==> config.mk <==
export PLATFORM = asap7
export DESIGN_NAME = serial_right_shifter
export DESIGN_NICKNAME = d
export VERILOG_FILES = /design/src/rtl/serial_right_shifter.sv
export SDC_FILE = /design/constraint.sdc
export NUM_CORES = 1
export LEC_CHECK = 0
export BUFFER_PORTS_ARGS = -buffer_cell BUFx2_ASAP7_75t_R
export CORE_MARGIN = 1
export CORE_UTILIZATION = 40
export CORNER = BC
export DETAILED_ROUTE_END_ITERATION = 6
export PLACE_DENSITY = 0.61
export SYNTH_ARGS = -nofsm -noshare
export SYNTH_HDL_FRONTEND = slang
export SYNTH_SLANG_ARGS = --single-unit
==> constraint.sdc <==
# times in ps, capacitances in fF
create_clock -name clk -period 170 [get_ports clk]
set_clock_uncertainty 20 [all_clocks]
set_input_delay 34 -clock clk [delete_from_list [all_inputs] [get_ports clk]]
set_output_delay 34 -clock clk [all_outputs]
set_load 5 [all_outputs]
==> src/rtl/serial_right_shifter.sv <==
// serial_right_shifter: multi-cycle SRL/SRA unit that shifts one bit per clock.
//
// Ports:
//   clk      rising-edge clock
//   reset_n  asynchronous active-low reset
//   start    launch request, honoured only in IDLE or DONE
//   arith    1 = sign-fill (SRA), 0 = zero-fill (SRL); captured with start
//   data_in  operand, captured with start
//   shamt    shift amount 0..WIDTH-1, captured with start
//   busy     high while a shift is in progress
//   done     one-cycle pulse; q is valid from this cycle on
//   q        result, held until the next done
module serial_right_shifter #(
  parameter int unsigned WIDTH   = 32,
  parameter int unsigned SHAMT_W = 5
) (
  input  logic               clk,
  input  logic               reset_n,
  input  logic               start,
  input  logic               arith,
  input  logic [WIDTH-1:0]   data_in,
  input  logic [SHAMT_W-1:0] shamt,
  output logic               busy,
  output logic               done,
  output logic [WIDTH-1:0]   q
);

  typedef enum logic [1:0] {StIdle, StShift, StDone} state_e;

  state_e             state_q, state_d;
  logic [WIDTH-1:0]   sreg_q, sreg_d;
  logic [SHAMT_W-1:0] cnt_q, cnt_d;
  logic               fill_q, fill_d;
  logic [WIDTH-1:0]   q_q, q_d;
  logic               busy_q, busy_d;
  logic               done_q, done_d;
  logic [WIDTH-1:0]   sreg_shifted;
  logic               accept;

  assign sreg_shifted = {fill_q, sreg_q[WIDTH-1:1]};
  // A start during SHIFT is dropped, not queued.
  assign accept = start && (state_q != StShift);

  always_comb begin
    state_d = state_q;
    sreg_d  = sreg_q;
    cnt_d   = cnt_q;
    fill_d  = fill_q;
    q_d     = q_q;

    unique case (state_q)
      StIdle, StDone: begin
        if (accept) begin
          sreg_d = data_in;
          cnt_d  = shamt;
          // Fill bit is frozen here so arith/data_in may change mid-operation.
          fill_d = arith & data_in[WIDTH-1];
          if (shamt == '0) begin
            state_d = StDone;
            q_d     = data_in;
          end else begin
            state_d = StShift;
          end
        end else begin
          state_d = StIdle;
        end
      end
      StShift: begin
        sreg_d = sreg_shifted;
        cnt_d  = cnt_q - SHAMT_W'(1);
        if (cnt_q == SHAMT_W'(1)) begin
          state_d = StDone;
          // q only ever sees the final value, never intermediate shifts.
          q_d     = sreg_shifted;
        end
      end
      default: state_d = StIdle;
    endcase

    // Registered decodes of the next state keep busy/done aligned with state_q.
    busy_d = (state_d == StShift);
    done_d = (state_d == StDone);
  end

  always_ff @(posedge clk or negedge reset_n) begin
    if (!reset_n) begin
      state_q <= StIdle;
      sreg_q  <= '0;
      cnt_q   <= '0;
      fill_q  <= 1'b0;
      q_q     <= '0;
      busy_q  <= 1'b0;
      done_q  <= 1'b0;
    end else begin
      state_q <= state_d;
      sreg_q  <= sreg_d;
      cnt_q   <= cnt_d;
      fill_q  <= fill_d;
      q_q     <= q_d;
      busy_q  <= busy_d;
      done_q  <= done_d;
    end
  end

  assign busy = busy_q;
  assign done = done_q;
  assign q    = q_q;

endmodule

---- Word level (Yosys, flattened, before mapping) ----
Cells that the tools add are included.
cells by class
  add/sub/neg operators ................... 1
  $mul .................................... 0
  divide/modulo/power cells ............... 0
  $lt $le $gt $ge ......................... 0
  equality and inequality tests ........... 9
  shift-type cells ........................ 0
  mux-type cells .......................... 12
  bitwise operators ....................... 1
  reduce and logical (&&, ||, !) cells .... 8
operators with widths
  operator                                                                 count
  32-bit 2-to-1 mux                                                        4
  32-bit case mux with 2 select lines                                      2
  5-bit case mux with 2 select lines                                       1
  2-bit 2-to-1 mux                                                         3
  2-bit inequality test, second input constant                             3
  5-bit by 1-bit equality test with 1-bit output, second input constant    1
  5-bit zero test                                                          1
  5-bit 2-to-1 mux                                                         1
  5-bit by 1-bit subtractor with 5-bit output, second input constant       1
  2-bit by 1-bit equality test with 1-bit output, second input constant    2
  2-bit equality test, second input constant                               2
  2-bit case mux with 2 select lines                                       1
  2-bit AND reduction                                                      2
  4-bit AND reduction                                                      1
  2-bit zero test                                                          1
  2-bit by 1-bit inequality test with 1-bit output, second input constant  1
  2-bit nonzero test                                                       1
  2-bit OR reduction                                                       1
  1-bit AND                                                                1
  1-bit logical AND                                                        1
storage, ports and cells
  flip-flop bits (word level) ............. 74
  latch bits .............................. 0
  memory bits (writable) .................. 0
  memory bits (read-only) ................. 0
  logic and storage cells ................. 38
  memories kept ........................... 0

---- Logic depth before layout (Yosys ltp) ----
Gate-level depths: netlist (run 1).
  depth in word-level cells ............... 5
  depth in mapped cells ................... 7
  mapped depth without buffers ............ 4

---- Least setup slack after synthesis (run 1) ----
Ideal clock, no wire load.
  kind .................................... reg2reg
  start ................................... reg cnt_q[2]
  end ..................................... reg q_q[3] (netlist: q[3])
  arrival ................................. 155.2 ps
  data required time ...................... 134.9 ps
  slack ................................... -20.3 ps
  cell stages (with the launch flop) ...... 7
  buffers on the path ..................... 2
  path through ............................ DFFASRHQNx1 > INVx1 > OR5x1 > BUFx3 > BUFx2 > OA211x2 > AOI21x1
between the ends
  word-level cells in the longest chain between the ends .. 3
ends and longest elaborated chain
  what                                            RTL line  source
  start: declaration                              32        logic [SHAMT_W-1:0] cnt_q, cnt_d;
  start signal: assignment                        97        cnt_q <= cnt_d;
  5-bit by 1-bit equality test with 1-bit output  71        if (cnt_q == SHAMT_W'(1)) begin
  2-bit inequality test (no source line)          -
  4-bit AND reduction (no source line)            -
  end signal: assignment                          99        q_q <= q_d;
  end: declaration                                34        logic [WIDTH-1:0] q_q, q_d;
No other way between the ends.
A chain may end at the register's enable or synchronous reset.

---- Final worst setup path (run 1) ----
  start ................................... reg cnt_q[3]
  end ..................................... reg q_q[1] (netlist: q[1])
Same word-level chain as after synthesis.

==> key figures, run 1 <==
STA
  • Fmax achieved: slightly below 5 GHz
  • Setup TNS: -1937 ps
  • Max_slew headroom: a little under nine tenths
  • Unrepaired setup endpoints after global routing: yes
  • Tmin final: 202.8 ps
  • Final hold vios: 0
  • Tcrit/Tclk final: 119.3%
  • Setup violations, final: 94
  • Least-Margin Pin Slew: 47.37 ps
  • WHS: 1.917 ps
  • Post-route worst setup slack: -32.80 ps
  • Max Slew Vio Count: 0

Final layout
  • Final #Nets: between 600 and 700
  • Multi-input logic area: 24.77 sq um
  • Final design utilization: 58.85%
  • Fill cells: between 700 and 800
  • Diode count: 0
  • Share of cells above drive strength 1: 48.74%
  • Reg area: 26.91 sq um
  • Synth-to-layout area growth: 44.35%

Yosys
  • Register area share after synthesis: 48.30%
  • Area contributors post-synth: DFFASRHQNx1 48%, AOI21x1 13%, OA211x2 6.7%, AND2x2 5.5%, OA21x2 5.5%
  • Main synth FF type: DFFASRHQNx1
  • Synth top area share: 48.30%
  • Most used standard cell by instance count after synthesis: DFFASRHQNx1
  • Compound-Gate Fraction of Synth Area: 28.94%
  • Post-synthesis adder-cell area fraction: 0%
  • Synth unique cells: 24
  • FF+latch count, synth: ~70
  • Simple-Gate Fraction of Synth Area: 11.83%
  • Leading area contributor after synthesis: DFFASRHQNx1
  • Synth async-reset ratio: 100.0%
  • Mean Syn Cell Area: 0.1414 sq um
  • Synthesized area: 55.73 sq um
  • Synth Warn #: 1
  • Main combinational cell family by area after synthesis: compound AO/OA/AOI/OAI gates
  • Most frequent cells after synthesis: 71 x DFFASRHQNx1, 69 x INVx1, 62 x AOI21x1
  • Synthesized instance count: 394
  • Xor and xnor area share after synthesis: 0.2878%

Critical path
  • Arr. time, crit path: 216 ps
  • Crit end category: register
  • WP data required: 183 ps
  • Worst setup SP type: register
  • Kind of critical path: reg -> reg
  • Critical Path Fanout Max: 13

Drt
  • DRT iter0 DRCs: 70
  • Vias per cell: roughly 6.4
  • # DRC: 0
  • Routed Antenna Nets: 0
  • Routed length per placed instance: 1.904 microns
  • WL final: 1375 microns
  • Initial DRT Pass Iterations: 3
  • Via count: 4631

Die
  • Row Count: 43
  • Die Area: 190.5 sq um
  • Core Area: 136.7 sq um
  • Die H: 13.80 microns
  • Initial Util: 40.77%
  • IO Pins: 75
  • Width of the die: 13.80 microns

Place
  • # port buffers: 74
  • HPWL after DPL: 944.9 microns
  • RD Place Congestion: 0.5366

Power
  • Tot Pwr: about 5000 uW
  • Clock group share of total power: under 10%
  • Internal Power: 3007 uW
  • P_sw: approximately 1900 uW
  • Pwr/cell area: a little over 60000 mW/mm^2
  • Comb power frac: 64.0%
  • Leakage: between 0.04 and 0.05 uW
  • Peak supply drop: 17.20 mV
  • Net Sw Frac: 39.22%
  • Flop pwr share: 26.6%

Min path
  • Hold Crit Class: in -> async

Clock network
  • H-tree depth: 3
  • CTS tree: done
  • Clock Sinks: 71
  • Clock Tree Root: BUFx4
  • CTS Buffer Depth: 2
  • Clock Latency Late Sink: approximately 47 ps
  • Clock buffer count from CTS: 9
  • CTS clk-pin slew, worst paths: 17 ps

Outcome
  • Failing checks: setup timing
  • Status: finished with violations

GRT
  • Tot GR Track Use: approximately 8.9%
  • Largest net degree at the start of global routing: 25
  • First-pass GRT wire length: 2160 microns
  • Grt total ovfl: 0
  • Vias in the first global route: 4320

Run
  • # Max-Cap Violations: 0
-- per-layer routing --
metal / up-vias / track usage [%] / part of all wire [%] / routed length (microns)
M6: 0 / 0 / 0 / 0
M1: 1712 / - / - / -
M2: 2573 / 21.35 / 39 / 539
M5: 0 / 3.485 / 4.0 / 55
M7: - / 0 / 0 / 0
M4: 56 / 2.247 / 9.0 / 124
M3: 290 / 17.05 / 48 / 656
-- worst paths after layout --
check | start | slack, ps | to | depth (start not counted)
min reg2reg | sreg_q[18] | 29 | sreg_q[18] | 2
min | reset_n | 2 | q[10] | 4
max | cnt_q[3] | -33 | q[1] | 5
max in group asynchronous | reset_n | 106 | q[30] | 4
max reg2reg | cnt_q[3] | -33 | q[1] | 5
min in group clk | shamt[4] | 3 | cnt_q[4] | 4
-- timing repair --
action,4_1_cts,5_1_grt
setup buffers,8,4
resized for setup,59,17
pin swaps,15,12
endpoints found under the setup margin,104,105
endpoints found under the hold margin,83,1
hold buffers,46,1
cloned,5,2
-- layout by cell type, fill, tap and decap left out --
| cell | n |
|---|---|
| BUFx2 | 90 |
| DFFASRHQNx1 | 71 |
| TIEHIx1 | 71 |
| INVx1 | 69 |
| AOI21x1 | 62 |
| BUFx3 | 56 |
| BUFx6f | 37 |
| AND2x4 | 32 |
| OA211x2 | 32 |
| OA21x2 | 30 |
| OR3x1 | 28 |
| AO21x1 | 10 |
| BUFx4 | 9 |
| AND3x1 | 6 |
| AO32x1 | 4 |
| BUFx12f | 4 |
| OAI21x1 | 3 |
| AND2x2 | 3 |
| BUFx4f | 3 |
| BUFx8 | 2 |
| INVx3 | 2 |
| INVx6 | 1 |
| INVx5 | 1 |
| OR5x1 | 1 |
| OR5x2 | 1 |
| NAND2x2 | 1 |
| NAND2x1 | 1 |
| OR2x2 | 1 |
| AO21x2 | 1 |
| AO222x2 | 1 |
| XNOR2x2 | 1 |
| OA22x2 | 1 |
| BUFx12 | 1 |
-- layout make-up --
| class | instances | area share, % |
|---|---|---|
| well taps | 86 | 3.118 |
| clock inverters | 2 | 0.1813 |
| tie cells | 71 | 3.861 |
| repair buffers | 188 | 22.51 |
| clock buffers | 14 | 2.048 |
| inverters | 71 | 4.024 |
| multi-input cells | 219 | 30.80 |
| flip-flops and latches | 71 | 33.46 |
-- registers in the layout (all words and copies together), names as in the netlist --
signal,count
fill_q,1
busy,1
q,32
done,1
cnt_q,5
sreg_q,31
-- critical path, cell delays in order, from the launching register on --
cell         delay [ps]
DFFASRHQNx1          45
INVx1                10
OR5x2                52
BUFx6f               22
OA211x2              25
AOI21x1              10
-- metrics by stage --
step / cells / worst slack (ps) / instance area [sq um]
detailed placement: 640 / -29.72 / 71.59
CTS: 715 / -29.60 / 79.07
floorplan: 464 / -14.06 / 61.47
finish: 722 / -32.80 / 80.44
global placement: 640 / -28.38 / 71.59
global route: 722 / -37.40 / 80.44
-- logic make-up (layout without fill, tap and decap cells) --
logic type,count (synthesis),after routing
compound gates,144,144
other cells,1,71
buf+inv,103,275
xor+xnor,1,1
simple gates,74,74
flops,71,71
-- power groups by stage --
| stage | logic [uW] | clock network [uW] | registers [uW] |
|---|---|---|---|
| final | 3170 | 464 | 1320 |
| after global routing | 3280 | 486 | 1340 |
| after CTS | 3100 | 466 | 1320 |
| after detailed placement | 2870 | 0 | 1340 |
| after global placement | 2850 | 0 | 1330 |
| after floorplan | 2340 | 0 | 1310 |
No activity file was read; power rests on OpenSTA's default activity.
==> inputs of run 2 (changes only) <==
- CORE_ASPECT_RATIO: default -> 1.5
==> run 2 against run 1 <==
  * The flow still finishes with violations (setup timing)
  * Count of clock-buffer cells in the layout increased by 1
  * Register-to-register slack improved by 4 ps
  * First-iteration DRC count decreased by 13%
  * Combinational power increased by 4%
  * Total power increased by 3.6%
  * Largest power group unchanged
==> key figures, run 2 (same netlist as run 1, synthesis figures left out) <==
Place
  • RD Place Congestion: 0.5426 (+1.1%)
  • # port buffers: 74 (unchanged)
  • Placed inst area: 71.91 sq um (+0.45%)
  • HPWL after DPL: 964.1 microns (+2.0%)

Clock network
  • Clock Sinks: 71 (unchanged)
  • Clock Latency Late Sink: 47 ps (about the same)
  • H-tree depth: 3 (unchanged)
  • Clock Tree Root: BUFx4
  • CTS clk-pin slew, worst paths: 18 ps (about the same)
  • CTS Buffer Depth: 2 (unchanged)
  • Clock buffer count from CTS: 9 (unchanged)
  • CTS tree: done

Die
  • Initial Util: 40.74% (about the same)
  • Core Area: 136.8 sq um (about the same)
  • Die Area: 191.5 sq um (+0.51%)
  • Row Count: 53 (+23%)
  • Width of the die: 11.64 microns (-16%)
  • IO Pins: 75 (unchanged)
  • Die H: 16.46 microns (+19%)

Final layout
  • Diode count: 0 (unchanged)
  • Most common cell after layout, fill and taps aside: BUFx2
  • Final instance area: 82.38 sq um (+2.4%)
  • Reg area: 26.91 sq um (unchanged)
  • Fill cells: 762 (+0.40%)
  • Share of cells above drive strength 1: 48.99% (+0.24 points)
  • Final #Nets: 677 (+0.74%)
  • Multi-input logic area: 24.80 sq um (+0.12%)
  • Synth-to-layout area growth: 47.83%
  • Max FFs per register: 32 (unchanged)
  • Most frequent cells in the layout: 87 x BUFx2, 71 x DFFASRHQNx1, 71 x TIEHIx1, 69 x INVx1

STA
  • Setup violations, final: 88 (-6.4%)
  • Max Slew Vio Count: 0 (unchanged)
  • Tmin final: 198.5 ps (-4.288 ps)
  • Setup TNS: -1753 ps (+183.2 ps)
  • Least-Margin Pin Slew: 50.95 ps (+3.580 ps)
  • Unrepaired setup endpoints after global routing: yes
  • Max_slew headroom: 84.08% (-1.1 points)
  • Tcrit/Tclk final: 116.8% (-2.5 points)
  • Final hold vios: 0 (unchanged)
  • Fmax achieved: 5.037 GHz (+2.2%)
  • Post-route worst setup slack: -28.51 ps (+4.288 ps)

Critical path
  • WP data required: 182 ps (about the same)
  • Worst setup SP type: register
  • Critical Path Fanout Max: 10 (-3)
  • Kind of critical path: reg -> reg
  • Crit end category: register
  • Arr. time, crit path: 210 ps (-6 ps)

Power
  • Leakage: 0.04874 uW (+3.4%)
  • Peak supply drop: 14.33 mV (-17%)
  • Pwr/cell area: 62250 mW/mm^2 (+1.2%)

Run
  • # Max-Cap Violations: 0 (unchanged)

Drt
  • Routed length per placed instance: 1.834 microns (-3.7%)
  • Vias per cell: 6.103 (-4.8%)
  • # DRC: 0 (unchanged)
  • WL final: 1370 microns (-0.36%)
  • Routed Antenna Nets: 0 (unchanged)
  • Initial DRT Pass Iterations: 4 (+1)
  • Via count: 4559 (-1.6%)
  • DRT iter0 DRCs: 61 (-13%)

Outcome
  • Status: finished with violations
  • Failing checks: setup timing

GRT
  • Grt total ovfl: 0 (unchanged)
  • Largest net degree at the start of global routing: 30 (+20%)
  • Tot GR Track Use: 9.023% (+0.074 points)
  • Vias in the first global route: 4490 (+3.9%)
  • First-pass GRT wire length: 2196 microns (+1.7%)

Min path
  • Hold Crit Class: in -> reg
[run 2: changes by cell type in the layout (fill, tap and decap cells not counted), sizes merged]
cell,previous run,this run
BUF,202,208
INV,73,72
[run 2: final timing paths]
path / start / end / slack, ps / cells after the start
setup / recovery: cnt_q[3] / q[13] / -29 / 6
hold / removal: data_in[31] / fill_q / 2 / 4
setup reg to reg: cnt_q[3] / q[13] / -29 / 6
hold reg to reg: fill_q / fill_q / 30 / 2
max in group asynchronous: reset_n / q[5] / 103 / 4
min in group asynchronous: reset_n / sreg_q[28] / 2 / 4
[run 2: final cells by class]
| class | count | share of cell area [%] |
|---|---|---|
| Tie cell | 71 | 3.770 |
| Clock buffer | 15 | 2.407 |
| Clock inverter | 1 | 0.08850 |
| Multi-Input combinational cell | 219 | 30.11 |
| Timing Repair Buffer | 193 | 23.26 |
| Inverter | 71 | 3.947 |
| Sequential cell | 71 | 32.67 |
| Tap cell | 106 | 3.752 |
[run 2: power by group]
group | switching [uW] | internal, uW | total (uW)
Clock | 221 | 294 | 516
Sequential | 198 | 1120 | 1320
Combinational | 1540 | 1750 | 3290
Total | 1960 | 3170 | 5130
[run 2: metrics by stage]
step                      utilization (%)  cells  worst slack [ps]  hold WS (ps)  total power [uW]
after detailed placement            52.57    659            -26.42         22.95              4195
after floorplan                         -    464            -14.06        -2.904              3650
final                               60.23    747            -28.51         2.075              5128
after global placement              52.57    659            -25.70         22.62              4164
after global routing                60.23    747            -34.02         1.165              5281
after CTS                           59.50    743            -28.82         1.418              5069
[run 2: metal layers]
layer	global-route usage [%]	vias up	routed length, microns
M1	-	1722	-
M2	17.87	2542	460
M3	21.16	247	775
M4	2.218	48	93
M5	2.203	0	41
M6	0	0	0
M7	0	-	0
[run 2: critical path: stages, from the launching register on]
cell	delay (ps)
DFFASRHQNx1	45
INVx1	10
OR5x1	38
BUFx6f	19
BUFx12f	14
OA211x2	24
AOI21x1	9
[run 2: repair_timing]
item,4_1_cts,5_1_grt
hold buffers,46,0
resized for setup,79,8
endpoints found under the setup margin,104,104
hold endpoints to repair,85,0
gates cloned,5,1
setup buffers,17,4
pin swaps,13,5
